==> config.mk <==
export PLATFORM = ihp-sg13g2
export DESIGN_NAME = four_bit_serial_loader_flat
export DESIGN_NICKNAME = d
export VERILOG_FILES = /design/src/rtl/four_bit_serial_loader_if.sv /design/src/rtl/four_bit_serial_loader.sv /design/src/flat_wrapper.sv
export SDC_FILE = /design/constraint.sdc
export NUM_CORES = 1
export LEC_CHECK = 0
export BUFFER_PORTS_ARGS = -buffer_cell sg13g2_buf_1
export CAP_MARGIN = 20
export CELL_PAD_IN_SITES_DETAIL_PLACEMENT = 1
export CELL_PAD_IN_SITES_GLOBAL_PLACEMENT = 1
export CORE_AREA = 24 24 87 90
export CTS_CLUSTER_DIAMETER = 80
export DETAILED_ROUTE_END_ITERATION = 6
export DIE_AREA = 0 0 111 114
export PLACE_DENSITY_LB_ADDON = 0.1
export SYNTH_ARGS = -nofsm -noshare
export SYNTH_HDL_FRONTEND = slang
export SYNTH_SLANG_ARGS = --single-unit
==> constraint.sdc <==
create_clock -name clk -period 2.4 [get_ports clk]
set_clock_uncertainty 0.1 [all_clocks]
set_input_delay 0.24 -clock clk [delete_from_list [all_inputs] [get_ports clk]]
set_output_delay 0.24 -clock clk [all_outputs]
set_load 0.05 [all_outputs]
==> src/rtl/four_bit_serial_loader_if.sv <==
// Bus bundle for the serial nibble loader: serial input side plus the
// word handshake towards the downstream 4-bit register.
interface four_bit_serial_loader_if;
    logic       start;
    logic       ser_in;
    logic       ser_valid;
    logic       word_ready;
    logic [3:0] word_out;
    logic       word_valid;
    logic       busy;
    logic       overrun;

    // Producer of serial bits and consumer of completed words
    modport master (
        output start, ser_in, ser_valid, word_ready,
        input  word_out, word_valid, busy, overrun
    );

    // The loader itself
    modport slave (
        input  start, ser_in, ser_valid, word_ready,
        output word_out, word_valid, busy, overrun
    );
endinterface

==> src/rtl/four_bit_serial_loader.sv <==
// Serial-to-parallel front end: gathers four LSB-first bits after a start
// request and offers the finished nibble on a valid/ready handshake.
// Partial words never reach word_out; every output comes straight from a flop.
module four_bit_serial_loader (
    input  logic                     clk,
    input  logic                     rst,
    four_bit_serial_loader_if.slave  bus
);

    typedef enum logic [1:0] {
        IDLE  = 2'd0,
        SHIFT = 2'd1,
        HOLD  = 2'd2
    } state_t;

    state_t     state_q, state_d;
    logic [1:0] cnt_q, cnt_d;
    logic [3:0] buf_q, buf_d;
    logic [3:0] word_q, word_d;
    logic       valid_q, valid_d;
    logic       busy_q, busy_d;
    logic       overrun_q, overrun_d;

    // Next-state logic: capture bits, publish the word, and run the handshake
    always_comb begin
        state_d   = state_q;
        cnt_d     = cnt_q;
        buf_d     = buf_q;
        word_d    = word_q;
        valid_d   = valid_q;
        busy_d    = busy_q;
        overrun_d = overrun_q;

        case (state_q)
            IDLE: begin
                if (bus.start) begin
                    state_d   = SHIFT;
                    cnt_d     = 2'd0;
                    overrun_d = 1'b0;
                    busy_d    = 1'b1;
                    valid_d   = 1'b0;
                end
            end

            SHIFT: begin
                if (bus.ser_valid) begin
                    buf_d[cnt_q] = bus.ser_in;
                    if (cnt_q == 2'd3) begin
                        // Last bit goes straight to the output so the word is ready this edge
                        word_d  = {bus.ser_in, buf_q[2:0]};
                        valid_d = 1'b1;
                        busy_d  = 1'b0;
                        cnt_d   = 2'd0;
                        state_d = HOLD;
                    end else begin
                        cnt_d = cnt_q + 2'd1;
                    end
                end
            end

            HOLD: begin
                if (bus.word_ready) begin
                    valid_d = 1'b0;
                    if (bus.start) begin
                        // Accepting a start wins over any bit that shows up now
                        state_d   = SHIFT;
                        cnt_d     = 2'd0;
                        overrun_d = 1'b0;
                        busy_d    = 1'b1;
                    end else begin
                        state_d = IDLE;
                        if (bus.ser_valid) begin
                            overrun_d = 1'b1;
                        end
                    end
                end else if (bus.ser_valid) begin
                    overrun_d = 1'b1;
                end
            end

            default: begin
                state_d = IDLE;
                busy_d  = 1'b0;
                valid_d = 1'b0;
            end
        endcase
    end

    // State and output registers, cleared immediately when rst drops
    always_ff @(posedge clk or negedge rst) begin
        if (!rst) begin
            state_q   <= IDLE;
            cnt_q     <= 2'd0;
            buf_q     <= 4'd0;
            word_q    <= 4'd0;
            valid_q   <= 1'b0;
            busy_q    <= 1'b0;
            overrun_q <= 1'b0;
        end else begin
            state_q   <= state_d;
            cnt_q     <= cnt_d;
            buf_q     <= buf_d;
            word_q    <= word_d;
            valid_q   <= valid_d;
            busy_q    <= busy_d;
            overrun_q <= overrun_d;
        end
    end

    assign bus.word_out   = word_q;
    assign bus.word_valid = valid_q;
    assign bus.busy       = busy_q;
    assign bus.overrun    = overrun_q;

endmodule

==> src/flat_wrapper.sv <==
// flat-port wrapper written by rule: the top's interface ports become plain ports
module four_bit_serial_loader_flat 
  (clk, rst, bus_start, bus_ser_in, bus_ser_valid, bus_word_ready, bus_word_out, bus_word_valid, bus_busy, bus_overrun);
  four_bit_serial_loader_if bus_i ();
  input  logic clk;
  input  logic rst;
  input wire logic [$bits(bus_i.start)-1:0] bus_start;
  input wire logic [$bits(bus_i.ser_in)-1:0] bus_ser_in;
  input wire logic [$bits(bus_i.ser_valid)-1:0] bus_ser_valid;
  input wire logic [$bits(bus_i.word_ready)-1:0] bus_word_ready;
  output wire logic [$bits(bus_i.word_out)-1:0] bus_word_out;
  output wire logic [$bits(bus_i.word_valid)-1:0] bus_word_valid;
  output wire logic [$bits(bus_i.busy)-1:0] bus_busy;
  output wire logic [$bits(bus_i.overrun)-1:0] bus_overrun;
  assign bus_i.start = bus_start;
  assign bus_i.ser_in = bus_ser_in;
  assign bus_i.ser_valid = bus_ser_valid;
  assign bus_i.word_ready = bus_word_ready;
  assign bus_word_out = bus_i.word_out;
  assign bus_word_valid = bus_i.word_valid;
  assign bus_busy = bus_i.busy;
  assign bus_overrun = bus_i.overrun;
  four_bit_serial_loader u_core (.clk(clk), .rst(rst), .bus(bus_i));
endmodule
# Word-level counts from Yosys, hierarchy flattened
# Cells that the tools add are included.
[classes] add_sub_neg=1 n_mul=0 div=0 n_lt_le_gt_ge=2 n_eq_ne=7 shifts=0 muxes=28 n_bitwise=0 reduce_logical=10
[ops] op="2-bit two-way mux" n=8
[ops] op="1-bit two-way mux" n=13
[ops] op="2-bit one-hot mux with 3 select lines" n=2
[ops] op="3-bit AND reduction" n=3
[ops] op="2-bit inequality test, second input constant" n=3
[ops] op="1-bit one-hot mux with 3 select lines" n=2
[ops] op="4-bit bitwise mux" n=1
[ops] op="2-bit equality test, second input constant" n=2
[ops] op="2-bit AND reduction" n=2
[ops] op="4-bit AND reduction" n=1
[ops] op="2-bit by 3-bit < comparator with 1-bit output, second input constant" n=1
[ops] op="3-bit nonzero test" n=1
[ops] op="2-bit by 1-bit adder with 2-bit output, second input constant" n=1
[ops] op="1-bit demux with 2-bit select" n=1
[ops] op="2-bit by 1-bit equality test with 1-bit output, second input constant" n=1
[ops] op="2-bit by 1-bit greater-or-equal comparator with 1-bit output, second input constant" n=1
[ops] op="2-bit zero test" n=1
[ops] op="2-bit by 1-bit inequality test with 1-bit output, second input constant" n=1
[ops] op="1-bit one-hot mux with 2 select lines" n=1
[ops] op="2-bit nonzero test" n=1
[ops] op="1-bit logical AND" n=1
[totals] ff_bits=15 latchBits=0 mem_bits_rw=0 mem_bits_ro=0 inputBits=6 output_inout_bits=7 elab_cells=55 n_memories=0

# Depth between registers and ports, before layout
# Gate-level depths: netlist (run 1).
[logic_depth] depth_word=5 ltp_mapped=4 ltp_nobuf=3

# Worst setup path after synthesis (run 1)
# No wires, ideal clock.
[synth_path] kind="register -> register" from="reg, netlist name u_core.bus.word_valid" to="reg u_core.buf_q[0]" setup_ns=0.122 t_arrival_ns=0.784 path_slack_ns=1.394 stages_incl_launch_ff=4 n_path_buf=0 period_less_slack_ns=1.006 path_cell_list="dfrbpq_1 > nand2b_1 > nor4_1 > mux2_1"
[synth_rtl] item="end signal, assigned" line_no="four_bit_serial_loader.sv:102" text="buf_q <= buf_d;"
[synth_rtl] item="end, declared" line_no="four_bit_serial_loader.sv:18" text="logic [3:0] buf_q, buf_d;"

# Final worst setup path (run 1)
[layout_path] from="reg u_core.state_q[0]" to="reg u_core.word_q[0] (netlist: u_core.bus.word_out[0])"
[layout_via] elab_chain_cells=2
[layout_rtl] item="start, declared" line_no="four_bit_serial_loader.sv:16" text="state_t state_q, state_d;"
[layout_rtl] item="start signal, assigned" line_no="four_bit_serial_loader.sv:100" text="state_q <= state_d;"
[layout_rtl] item="2-bit by 1-bit equality test with 1-bit output" line_no="four_bit_serial_loader.sv:34" text="case (state_q)"
[layout_rtl] item="3-bit AND reduction (no line)"
[layout_rtl] item="end signal, assigned" line_no="four_bit_serial_loader.sv:103" text="word_q <= word_d;"
[layout_rtl] item="end, declared" line_no="four_bit_serial_loader.sv:19" text="logic [3:0] word_q, word_d;"
# Every way passes these cells.
# A chain may end at the register's enable or synchronous reset.

==> tab_implementation.tex, run 1 <==
\begin{tabular}{lr}
\hline
Metric & Value \\
\hline
\multicolumn{2}{l}{\textbf{STA}} \\
\quad Portion of the clock cycle consumed by the worst path in the final layout & 0.520 \\
\quad Post-Route Setup TNS & 0 ns \\
\quad Slew Limit Headroom & 0.850 \\
\quad Number of slew-limit violations in the final report & 0 \\
\quad Minimum period implied by the final worst setup slack & between 1 and 1.5 ns \\
\quad Top achievable clock speed & 0.802 GHz \\
\quad Final count of hold timing violations & 0 \\
\quad Unrepaired setup endpoints after global routing & no \\
\quad Number of max-fanout violations in the final report & 0 \\
\quad Slew @ Worst Pin & 0.377 ns \\
\quad Number of setup violations in the final report & 0 \\
\multicolumn{2}{l}{\textbf{Placed design}} \\
\quad DP Area & 0.00114 mm\^{}2 \\
\quad Routability cong. & 0.498 \\
\quad Port bufs & 12 \\
\quad HPWL after detailed placement & 1440 um \\
\multicolumn{2}{l}{\textbf{Logic synthesis}} \\
\quad Post-Synthesis Mean Instance Area & 20.7 um\^{}2 \\
\quad Compound-Gate Fraction of Synth Area & 0.0773 \\
\quad Combinational family with the most area after synthesis & simple AND/OR/NAND/NOR gates \\
\quad Main synth FF type & sg13g2\_dfrbpq\_1 \\
\quad Sequential cell area fraction in the yosys report & 0.603 \\
\quad Yosys cell types & 19 \\
\quad Portion of netlist area occupied by mux cells & 0.120 \\
\quad Flip-flop and latch count after synthesis & 13 \\
\quad Post-synthesis xor/xnor area fraction & 0 \\
\quad Cell area after synthesis & 0.00106 mm\^{}2 \\
\quad Simple-gate share of the synthesized area & 0.170 \\
\quad Number of standard cells after synthesis & 51 \\
\quad Count of yosys warnings during synthesis & 1 \\
\quad Net count after synthesis & 57 \\
\multicolumn{2}{l}{\textbf{Detailed routing}} \\
\quad Pre-antenna DRT Iters & 2 \\
\quad DR vias/cell & 6.04 \\
\quad Sum of Metal4 wire segment lengths after detailed routing & 0 um \\
\quad DRC violations left & 0 \\
\quad Sum of Metal3 wire segment lengths after detailed routing & 974 um \\
\quad Overall via count from detail\_route & 405 \\
\quad Routed length on Metal2 & 863 um \\
\quad Final routed wire length divided by cell count & 27.4 um \\
\quad Wire length reported by the detailed router & 1840 um \\
\quad Count of routing violations after the opening detailed-route iteration & 9 \\
\quad DRT antenna net count & 0 \\
\multicolumn{2}{l}{\textbf{Worst setup path}} \\
\quad Critical setup path kind & flip-flop to flip-flop \\
\quad Launching instance or port of the critical path & u\_core.state\_q[0]\$\_DFFE\_PN0P\_ \\
\quad Ordered cell list for the critical path & nor2b\_2 -> nand4\_1 -> mux2\_1 \\
\quad Capturing instance or port of the critical path & u\_core.bus.word\_out[0]\$\_DFFE\_PN0P\_ \\
\quad Worst Reg-to-Reg Cells & 3 \\
\quad Worst R2R Start & u\_core.state\_q[0]\$\_DFFE\_PN0P\_ \\
\quad Max FO, Critical Path & 7 \\
\quad Kind of end point of the critical path & flip-flop \\
\quad Crit-path slowest cell & sg13g2\_nand4\_1 \\
\quad Buffers \& Inverters on Critical Path & 0 \\
\quad Reg-to-reg slack, setup & 1.15 ns \\
\quad Peak per-stage delay on the critical path & 0.36 ns \\
\quad Worst EP required & 2.36 ns \\
\quad Number of cells on the critical path & 3 \\
\quad Data arrival time at the worst-slack endpoint & approximately 1.2 ns \\
\quad Delay-heaviest family, CP & simple AND/OR/NAND/NOR gates \\
\quad Launching element type of the critical path & flip-flop \\
\quad Endpoint of the most critical register-to-register path & u\_core.bus.word\_out[0]\$\_DFFE\_PN0P\_ \\
\multicolumn{2}{l}{\textbf{Global routing}} \\
\quad Maximum number of pins on one net before global-route repair & 9 \\
\quad Vias in the first global route & 471 \\
\quad GRT Overall Usage & 0.0224 \\
\quad First-pass GRT wire length & 3000 um \\
\quad Number of antenna violations at the first check in global routing & 0 \\
\quad Global route total overflow & 0 \\
\multicolumn{2}{l}{\textbf{Min path}} \\
\quad Number of stages on the worst hold path & 4 \\
\quad HP Class & input port to flip-flop \\
\multicolumn{2}{l}{\textbf{Power}} \\
\quad Peak VDD IR & 3.02 mV \\
\quad Leak & around 160 nW \\
\quad Tot Pwr & $\sim$730 uW \\
\quad Areal power density over the cells & 621 mW/mm\^{}2 \\
\multicolumn{2}{l}{\textbf{Finish}} \\
\quad Number of nets at the end of the flow & between 70 and 80 \\
\quad Post-Layout Inst Area & 0.00117 mm\^{}2 \\
\quad Fraction of layout instances using a drive strength above 1 & 0.0597 \\
\quad \# diodes & 0 \\
\quad Area growth from synthesis to layout & 10.7\% \\
\quad Leading cell types in the layout, fill and taps excluded & 13 x sg13g2\_buf\_1, 13 x sg13g2\_dfrbpq\_1, 7 x sg13g2\_mux2\_1, 4 x sg13g2\_inv\_1, 4 x sg13g2\_o21ai\_1 \\
\multicolumn{2}{l}{\textbf{Die}} \\
\quad Num rows & 16 \\
\quad Die area & 0.0127 mm\^{}2 \\
\quad Count of pins on the block boundary & 13 \\
\quad Die extent in x & roughly 110 um \\
\quad Well-tap cell count & 0 \\
\quad Placeable core region & 0.00380 mm\^{}2 \\
\quad Starting Density & 0.278 \\
\quad Die height & 114 um \\
\multicolumn{2}{l}{\textbf{Clock tree}} \\
\quad TritonCTS Buffers & 3 \\
\quad Post-CTS clock slew at the launch and capture registers of the worst setup and hold paths & 0.08 ns \\
\quad Clock sinks & 13 \\
\quad Deepest clock path buffer count & 2 \\
\quad Post-CTS setup buffer count & 0 \\
\quad CTS root buffer & sg13g2\_buf\_2 \\
\quad Clock network latency to the later pin of the worst-skew pair & 0.18 ns \\
\quad Hold buffers post-CTS & 0 \\
\quad Maximum level of the CTS H-tree & 1 \\
\quad CTS tree & built \\
\quad Post-cts gate resize count & 0 \\
\multicolumn{2}{l}{\textbf{Status}} \\
\quad Status & completed \\
\multicolumn{2}{l}{\textbf{Job}} \\
\quad Max capacitance violation total & 0 \\
\hline
\end{tabular}
[where the power goes]
| group | internal, mW | total, mW | switching, mW |
|---|---|---|---|
| clock | 0.0265 | 0.0716 | 0.0450 |
| combinational | 0.0777 | 0.201 | 0.123 |
| sequential | 0.411 | 0.454 | 0.0423 |
| total | 0.515 | 0.726 | 0.210 |
[registers in the layout, indices dropped and copies added, names as in the netlist]
register / count
u_core.bus.overrun: 1
u_core.cnt_q: 2
u_core.bus.word_valid: 1
u_core.state_q: 1
u_core.bus.word_out: 4
u_core.buf_q: 3
u_core.bus.busy: 1
[cell usage after synthesis, types with 2 or more instances]
cell type | n | area (um^2)
sg13g2_mux2_1 | 7 | 127
sg13g2_nand4_1 | 2 | 21.8
sg13g2_nand2_1 | 3 | 21.8
sg13g2_nor2b_1 | 2 | 18.1
sg13g2_o21ai_1 | 4 | 36.3
sg13g2_nand3_1 | 2 | 18.1
sg13g2_a21oi_1 | 2 | 18.1
sg13g2_nand2b_1 | 3 | 27.2
sg13g2_nor2_1 | 2 | 14.5
sg13g2_inv_1 | 3 | 16.3
sg13g2_dfrbpq_1 | 13 | 637
[worst reg2reg max path, stage by stage (launching register included)]
cell and delay, ns:
sg13g2_dfrbpq_1 0.28, sg13g2_nor2b_2 0.18, sg13g2_nand4_1 0.36, sg13g2_mux2_1 0.21
[kinds of logic after synthesis]
logic type | Yosys count
multiplexers | 7
buffers and inverters | 4
AO/OA/AOI/OAI | 8
flip-flops | 13
AND/OR/NAND/NOR | 19
[routing by layer]
layer	share of wire	track usage
Metal3	0.53	0.0404
Metal5	0	0
Metal2	0.47	0.0501
Metal4	0	0
[layout make-up]
class                           count  area, um^2
Fill cell                         282        2630
Sequential cell                    13         637
Multi-Input combinational cell     34         388
Timing Repair Buffer               13        94.3
Clock buffer                        3        27.2
Inverter                            3        16.3
Clock inverter                      1        5.44
[worst min path at each step]
stage | from | end | slack (ns)
after CTS | bus_word_ready | u_core.bus.word_valid$_DFFE_PN0P_ | 0.18
final | bus_word_ready | u_core.bus.word_valid$_DFFE_PN0P_ | 0.18
after floorplan | u_core.buf_q[0]$_DFFE_PN0P_ | u_core.buf_q[0]$_DFFE_PN0P_ | 0.20
after detailed placement | u_core.bus.overrun$_DFFE_PN0P_ | u_core.bus.overrun$_DFFE_PN0P_ | 0.18
after global placement | u_core.bus.overrun$_DFFE_PN0P_ | u_core.bus.overrun$_DFFE_PN0P_ | 0.18
after global routing | bus_word_ready | u_core.bus.word_valid$_DFFE_PN0P_ | 0.19
[metrics by stage]
| stage | util | hold WS (ns) | setup slack [ns] | cells |
|---|---|---|---|---|
| floorplan | - | 0.199 | 1.39 | 51 |
| global placement | 0.299 | 0.183 | 1.21 | 63 |
| detailed placement | 0.299 | 0.181 | 1.18 | 63 |
| CTS | 0.307 | 0.175 | 1.14 | 67 |
| global route | 0.307 | 0.186 | 1.05 | 67 |
| finish | 0.307 | 0.179 | 1.15 | 67 |
Note: power is estimated with default switching activity, not from simulation.
==> run 2: changes to the inputs <==
==> constraint.sdc (replaced) <==
create_clock -name clk -period 1.14 [get_ports clk]
set_clock_uncertainty 0.1 [all_clocks]
set_input_delay 0.114 -clock clk [delete_from_list [all_inputs] [get_ports clk]]
set_output_delay 0.114 -clock clk [all_outputs]
set_load 0.05 [all_outputs]
==> run 2 against run 1 <==
  * Sequential cell count is the same
  * Power grew 110%
  * Via count grew 0.49%
  * Core utilization grew 0.86 points
  * Clock power grew 110%
  * Maximum frequency grew 24%
  * Final cell count grew 6.0%
  * Count of clock-buffer cells in the layout is the same
  * Die area is the same
  * Combinational power grew 120%
  * Design area grew 2.8%
  * Routed wire length grew 2.9%
  * Highest routed layer unchanged
==> tab_implementation.tex, run 2 (synthesis results as in run 1) <==
\begin{tabular}{lr}
\hline
Metric & Value \\
\hline
\multicolumn{2}{l}{\textbf{Status}} \\
\quad Status & completed \\
\multicolumn{2}{l}{\textbf{STA}} \\
\quad Slew @ Worst Pin & roughly 0.23 ns \\
\quad Minimum period implied by the final worst setup slack & 1.01 ns \\
\quad Number of slew-limit violations in the final report & 0 \\
\quad Unrepaired setup endpoints after global routing & no \\
\quad Portion of the clock cycle consumed by the worst path in the final layout & 0.883 \\
\quad Final count of hold timing violations & 0 \\
\quad Post-Route Setup TNS & 0 ns \\
\quad Top achievable clock speed & just under 1 GHz \\
\quad Number of setup violations in the final report & 0 \\
\quad Final worst setup slack & 0.133 ns \\
\quad Number of max-fanout violations in the final report & 0 \\
\quad Slew Limit Headroom & 0.909 \\
\multicolumn{2}{l}{\textbf{Power}} \\
\quad Areal power density over the cells & 1280 mW/mm\^{}2 \\
\quad Peak VDD IR & 4.53 mV \\
\quad Leak & 161 nW \\
\quad Tot Pwr & 1.54 mW \\
\multicolumn{2}{l}{\textbf{Detailed routing}} \\
\quad DR vias/cell & 5.73 \\
\quad DRC violations left & 0 \\
\quad DRT antenna net count & 0 \\
\quad Count of routing violations after the opening detailed-route iteration & 10 \\
\quad Final routed wire length divided by cell count & 26.6 um \\
\quad Wire length reported by the detailed router & 1890 um \\
\quad Routed length on Metal2 & $\sim$880 um \\
\quad Overall via count from detail\_route & 407 \\
\quad Pre-antenna DRT Iters & 2 \\
\quad Sum of Metal4 wire segment lengths after detailed routing & 0 um \\
\quad Sum of Metal3 wire segment lengths after detailed routing & between 1000 and 1500 um \\
\multicolumn{2}{l}{\textbf{Global routing}} \\
\quad Number of antenna violations at the first check in global routing & 0 \\
\quad First-pass GRT wire length & around 3000 um \\
\quad GRT Overall Usage & 0.0224 \\
\quad Vias in the first global route & 482 \\
\quad Global route total overflow & 0 \\
\quad Maximum number of pins on one net before global-route repair & 9 \\
\multicolumn{2}{l}{\textbf{Finish}} \\
\quad Number of nets at the end of the flow & 78 \\
\quad Non-filler cells, final & slightly above 70 \\
\quad Area growth from synthesis to layout & 13.7\% \\
\quad Flip-flop count of the largest register after layout & 4 \\
\quad \# diodes & 0 \\
\quad Leading cell types in the layout, fill and taps excluded & 15 x sg13g2\_buf\_1, 13 x sg13g2\_dfrbpq\_1, 7 x sg13g2\_mux2\_1, 5 x sg13g2\_buf\_2 \\
\quad Fraction of layout instances using a drive strength above 1 & 0.0845 \\
\quad Most common cell after layout, fill and taps aside & sg13g2\_buf\_1 \\
\quad Final Util & 0.316 \\
\multicolumn{2}{l}{\textbf{Die}} \\
\quad Die extent in x & 111 um \\
\quad Starting Density & 0.278 \\
\quad Count of pins on the block boundary & 13 \\
\quad Die area & 0.0127 mm\^{}2 \\
\quad Well-tap cell count & 0 \\
\quad Num rows & 16 \\
\quad Die height & 114 um \\
\quad Placeable core region & 0.00380 mm\^{}2 \\
\multicolumn{2}{l}{\textbf{Clock tree}} \\
\quad Maximum level of the CTS H-tree & 1 \\
\quad CTS tree & built \\
\quad Clock sinks & 13 \\
\quad CTS root buffer & sg13g2\_buf\_2 \\
\quad Post-CTS setup buffer count & 0 \\
\quad Post-CTS clock slew at the launch and capture registers of the worst setup and hold paths & 0.08 ns \\
\quad TritonCTS Buffers & 3 \\
\quad Hold buffers post-CTS & 0 \\
\quad Clock network latency to the later pin of the worst-skew pair & around 0.17 ns \\
\quad Deepest clock path buffer count & 2 \\
\quad Post-cts gate resize count & 0 \\
\multicolumn{2}{l}{\textbf{Worst setup path}} \\
\quad Worst Reg-to-Reg Cells & 4 \\
\quad Worst EP required & around 1.1 ns \\
\quad Endpoint of the most critical register-to-register path & u\_core.buf\_q[0]\$\_DFFE\_PN0P\_ \\
\quad Reg-to-reg slack, setup & 0.13 ns \\
\quad Kind of end point of the critical path & flip-flop \\
\quad Launching element type of the critical path & flip-flop \\
\quad Data arrival time at the worst-slack endpoint & 0.98 ns \\
\quad Worst R2R Start & u\_core.state\_q[0]\$\_DFFE\_PN0P\_ \\
\quad Max FO, Critical Path & 6 \\
\quad Critical setup path kind & flip-flop to flip-flop \\
\multicolumn{2}{l}{\textbf{Job}} \\
\quad Max capacitance violation total & 0 \\
\multicolumn{2}{l}{\textbf{Placed design}} \\
\quad Post-Place Worst Slack & 0.133 ns \\
\quad Port bufs & 12 \\
\quad Total instance count after detailed placement & 67 \\
\quad HPWL after detailed placement & around 1600 um \\
\quad Routability cong. & $\sim$0.50 \\
\multicolumn{2}{l}{\textbf{Min path}} \\
\quad Number of stages on the worst hold path & 4 \\
\quad Worst Hold Endpoint & u\_core.bus.word\_valid\$\_DFFE\_PN0P\_ \\
\quad HP Class & input port to flip-flop \\
\quad Worst min-delay path startpoint & bus\_word\_ready \\
\hline
\end{tabular}
## run 2: how the worst max path moves through the flow
stage                                                  from                     endpoint  slack [ns]
after global placement        u_core.state_q[0]$_DFFE_PN0P_  u_core.buf_q[0]$_DFFE_PN0P_        0.14
after floorplan           u_core.bus.word_valid$_DFFE_PN0P_  u_core.buf_q[0]$_DFFE_PN0P_        0.13
after global routing          u_core.state_q[0]$_DFFE_PN0P_  u_core.buf_q[0]$_DFFE_PN0P_        0.02
after detailed placement      u_core.state_q[0]$_DFFE_PN0P_  u_core.buf_q[0]$_DFFE_PN0P_        0.13
final                         u_core.state_q[0]$_DFFE_PN0P_  u_core.buf_q[0]$_DFFE_PN0P_        0.13
after CTS                     u_core.state_q[0]$_DFFE_PN0P_  u_core.buf_q[0]$_DFFE_PN0P_        0.12
## run 2: layer usage
metal,vias up,part of all wire,global-route usage
Metal1,228,-,-
Metal2,179,0.47,0.0470
Metal3,0,0.53,0.0426
Metal4,0,0,0
Metal5,-,0,0
## run 2: report_power, final
part	switching (mW)	total [mW]	internal, mW
logic	0.277	0.449	0.173
registers	0.0713	0.937	0.866
clock network	0.0928	0.149	0.0556
## run 2: area by class of cell
type                       instances  area (um^2)
timing repair buffer              17          127
fill                             276         2600
clock inverter                     1         5.44
inverter                           3         16.3
clock buffer                       3         27.2
multi-input combinational         34          388
sequential                        13          637
## run 2: metrics by stage
| step | hold WS (ns) | cell area [um^2] |
|---|---|---|
| 2_1_floorplan | 0.111 | 1060 |
| 3_3_place_gp | 0.180 | 1170 |
| 3_5_place_dp | 0.180 | 1170 |
| 4_1_cts | 0.0613 | 1200 |
| 5_1_grt | 0.0629 | 1200 |
| 6_report | 0.0651 | 1200 |
## run 2: critical path, cell delays in order (launching register included)
cell	delay (ns)
sg13g2_dfrbpq_1	0.20
sg13g2_buf_1	0.13
sg13g2_nand2b_1	0.12
sg13g2_nor4_1	0.15
sg13g2_mux2_1	0.19
==> run 3: changes to the inputs <==
==> constraint.sdc (replaced) <==
create_clock -name clk -period 1.14 [get_ports clk]
set_clock_uncertainty 0.1 [all_clocks]
set_input_delay 0.114 -clock clk [delete_from_list [all_inputs] [get_ports clk]]
set_output_delay 0.114 -clock clk [all_outputs]
set_load 0.1 [all_outputs]
==> run 3 against run 2 <==
  * Combinational power up 39%
  * Hold slack worse by 0.020 ns
  * Routed wire length up 4.2%
  * Count of clock-buffer cells in the layout unchanged
==> tab_implementation.tex, run 3 (synthesis results as in run 1) <==
\begin{tabular}{lr}
\hline
Metric & Value \\
\hline
\multicolumn{2}{l}{\textbf{Power}} \\
\quad Clk pwr share & 0.089 \\
\quad Combinational power share & 0.363 \\
\quad Sequential Power Share & 0.548 \\
\quad Internal cell power & roughly 1.1 mW \\
\quad Leak & 161 nW \\
\quad Areal power density over the cells & about 1400 mW/mm\^{}2 \\
\quad Net switching fraction of the power & 0.355 \\
\quad Peak VDD IR & 5.07 mV \\
\quad Total net switching power & 610 uW \\
\multicolumn{2}{l}{\textbf{Worst setup path}} \\
\quad Data arrival time at the worst-slack endpoint & 1.00 ns \\
\quad Worst EP required & 1.10 ns \\
\quad Max FO, Critical Path & 6 \\
\quad Launching element type of the critical path & flip-flop \\
\quad Kind of end point of the critical path & flip-flop \\
\quad Critical setup path kind & flip-flop to flip-flop \\
\multicolumn{2}{l}{\textbf{Clock tree}} \\
\quad Post-cts gate resize count & 0 \\
\quad Hold buffers post-CTS & 0 \\
\quad Maximum level of the CTS H-tree & 1 \\
\quad Clock sinks & 13 \\
\quad CTS root buffer & sg13g2\_buf\_2 \\
\quad TritonCTS Buffers & 3 \\
\quad Post-CTS setup buffer count & 0 \\
\quad Post-CTS clock slew at the launch and capture registers of the worst setup and hold paths & roughly 0.080 ns \\
\quad Deepest clock path buffer count & 2 \\
\quad CTS tree & built \\
\quad Clock network latency to the later pin of the worst-skew pair & 0.18 ns \\
\multicolumn{2}{l}{\textbf{Status}} \\
\quad Status & completed \\
\multicolumn{2}{l}{\textbf{Placed design}} \\
\quad HPWL after detailed placement & between 1500 and 2000 um \\
\quad Total instance count after detailed placement & 65 \\
\quad Routability cong. & 0.503 \\
\quad Port bufs & 12 \\
\multicolumn{2}{l}{\textbf{Detailed routing}} \\
\quad Pre-antenna DRT Iters & 3 \\
\quad Overall via count from detail\_route & 424 \\
\quad Wire length reported by the detailed router & 1970 um \\
\quad DRC violations left & 0 \\
\quad DRT antenna net count & 0 \\
\quad Count of routing violations after the opening detailed-route iteration & 17 \\
\quad DR vias/cell & 6.14 \\
\quad Final routed wire length divided by cell count & 28.5 um \\
\multicolumn{2}{l}{\textbf{Finish}} \\
\quad Number of nets at the end of the flow & 76 \\
\quad Fraction of layout instances using a drive strength above 1 & 0.188 \\
\quad Non-filler cells, final & 69 \\
\quad Leading cell types in the layout, fill and taps excluded & 12 x sg13g2\_dfrbpq\_1, 11 x sg13g2\_buf\_2, 7 x sg13g2\_mux2\_1, 7 x sg13g2\_buf\_1 \\
\quad Area growth from synthesis to layout & 13.6\% \\
\quad \# diodes & 0 \\
\quad FILL cells & 278 \\
\quad Final Util & 0.315 \\
\quad Most common cell after layout, fill and taps aside & sg13g2\_dfrbpq\_1 \\
\quad Total area of multi-input combinational cells & 388 um\^{}2 \\
\quad Flip-flop count of the largest register after layout & 4 \\
\quad Sequential cell area in the final layout & 639 um\^{}2 \\
\multicolumn{2}{l}{\textbf{Global routing}} \\
\quad Global route total overflow & 0 \\
\quad GRT Overall Usage & 0.0247 \\
\quad Number of antenna violations at the first check in global routing & 0 \\
\quad Maximum number of pins on one net before global-route repair & 9 \\
\quad Vias in the first global route & 500 \\
\quad First-pass GRT wire length & 3280 um \\
\multicolumn{2}{l}{\textbf{Die}} \\
\quad Well-tap cell count & 0 \\
\quad Num rows & 16 \\
\quad Die extent in x & about 110 um \\
\quad Die height & 114 um \\
\quad Die area & 0.0127 mm\^{}2 \\
\quad Starting Density & 0.278 \\
\quad Placeable core region & 0.00380 mm\^{}2 \\
\quad Count of pins on the block boundary & 13 \\
\multicolumn{2}{l}{\textbf{STA}} \\
\quad Final count of hold timing violations & 0 \\
\quad Number of setup violations in the final report & 0 \\
\quad Number of max-fanout violations in the final report & 0 \\
\quad Post-Route Setup TNS & 0 ns \\
\quad Unrepaired setup endpoints after global routing & no \\
\quad Slew @ Worst Pin & 0.222 ns \\
\quad Slew Limit Headroom & 0.911 \\
\quad Portion of the clock cycle consumed by the worst path in the final layout & 0.906 \\
\quad Minimum period implied by the final worst setup slack & 1.03 ns \\
\quad Number of slew-limit violations in the final report & 0 \\
\quad Top achievable clock speed & 0.968 GHz \\
\multicolumn{2}{l}{\textbf{Job}} \\
\quad Max capacitance violation total & 0 \\
\multicolumn{2}{l}{\textbf{Min path}} \\
\quad HP Class & input port to flip-flop \\
\hline
\end{tabular}
run 3: path summary, 6_finish.rpt:
kind / start / endpoint / slack, ns / cells past startpoint
max in group asynchronous: rst / u_core.buf_q[2]$_DFFE_PN0P_ / 0.61 / 2
worst min-delay path: bus_word_ready / u_core.bus.word_valid$_DFFE_PN0P_ / 0.05 / 4
worst min register to register: u_core.bus.overrun$_DFFE_PN0P_ / u_core.bus.overrun$_DFFE_PN0P_ / 0.21 / 2
worst max-delay path: u_core.state_q[0]$_DFFE_PN0P_ / u_core.buf_q[0]$_DFFE_PN0P_ / 0.11 / 4
worst max register to register: u_core.state_q[0]$_DFFE_PN0P_ / u_core.buf_q[0]$_DFFE_PN0P_ / 0.11 / 4
min in group asynchronous: rst / u_core.cnt_q[0]$_DFFE_PN0P_ / 0.11 / 1
run 3: through the flow:
| step | power [mW] | hold WS (ns) | instance area (um^2) | worst slack, ns |
|---|---|---|---|---|
| 4_1_cts | 1.74 | 0.0374 | 1200 | 0.0977 |
| 6_report | 1.72 | 0.0453 | 1200 | 0.107 |
| 3_5_place_dp | 1.59 | 0.183 | 1170 | 0.135 |
| 5_1_grt | 1.82 | 0.0533 | 1200 | 0.0237 |
| 2_1_floorplan | 1.44 | 0.111 | 1060 | 0.141 |
| 3_3_place_gp | 1.60 | 0.180 | 1170 | 0.118 |
run 3: final cells by class:
class / instances / share of cell area
Clock buffer: 3 / 0.0227
Clock inverter: 1 / 0.00454
Inverter: 3 / 0.0136
Multi-Input combinational cell: 34 / 0.324
Sequential cell: 13 / 0.533
Timing Repair Buffer: 15 / 0.103
run 3: power by group through the flow:
stage	clock, mW	combinational (mW)	sequential [mW]
CTS	0.163	0.632	0.946
global placement	0	0.638	0.962
finish	0.154	0.624	0.944
floorplan	0	0.197	1.25
global route	0.192	0.672	0.960
detailed placement	0	0.630	0.961
run 3: metal layers:
metal / GRT usage / wire, um / vias up
Metal3: 0.0435 / 1010 / 0
Metal5: 0 / 0 / -
Metal1: - / - / 225
Metal4: 0 / 0 / 0
Metal2: 0.0567 / 959 / 199
run 3: worst max-delay path, stage by stage (launching register included):
cell             delay, ns
sg13g2_dfrbpq_1       0.20
sg13g2_buf_1          0.13
sg13g2_nand2b_1       0.12
sg13g2_nor4_1         0.16
sg13g2_mux2_1         0.20
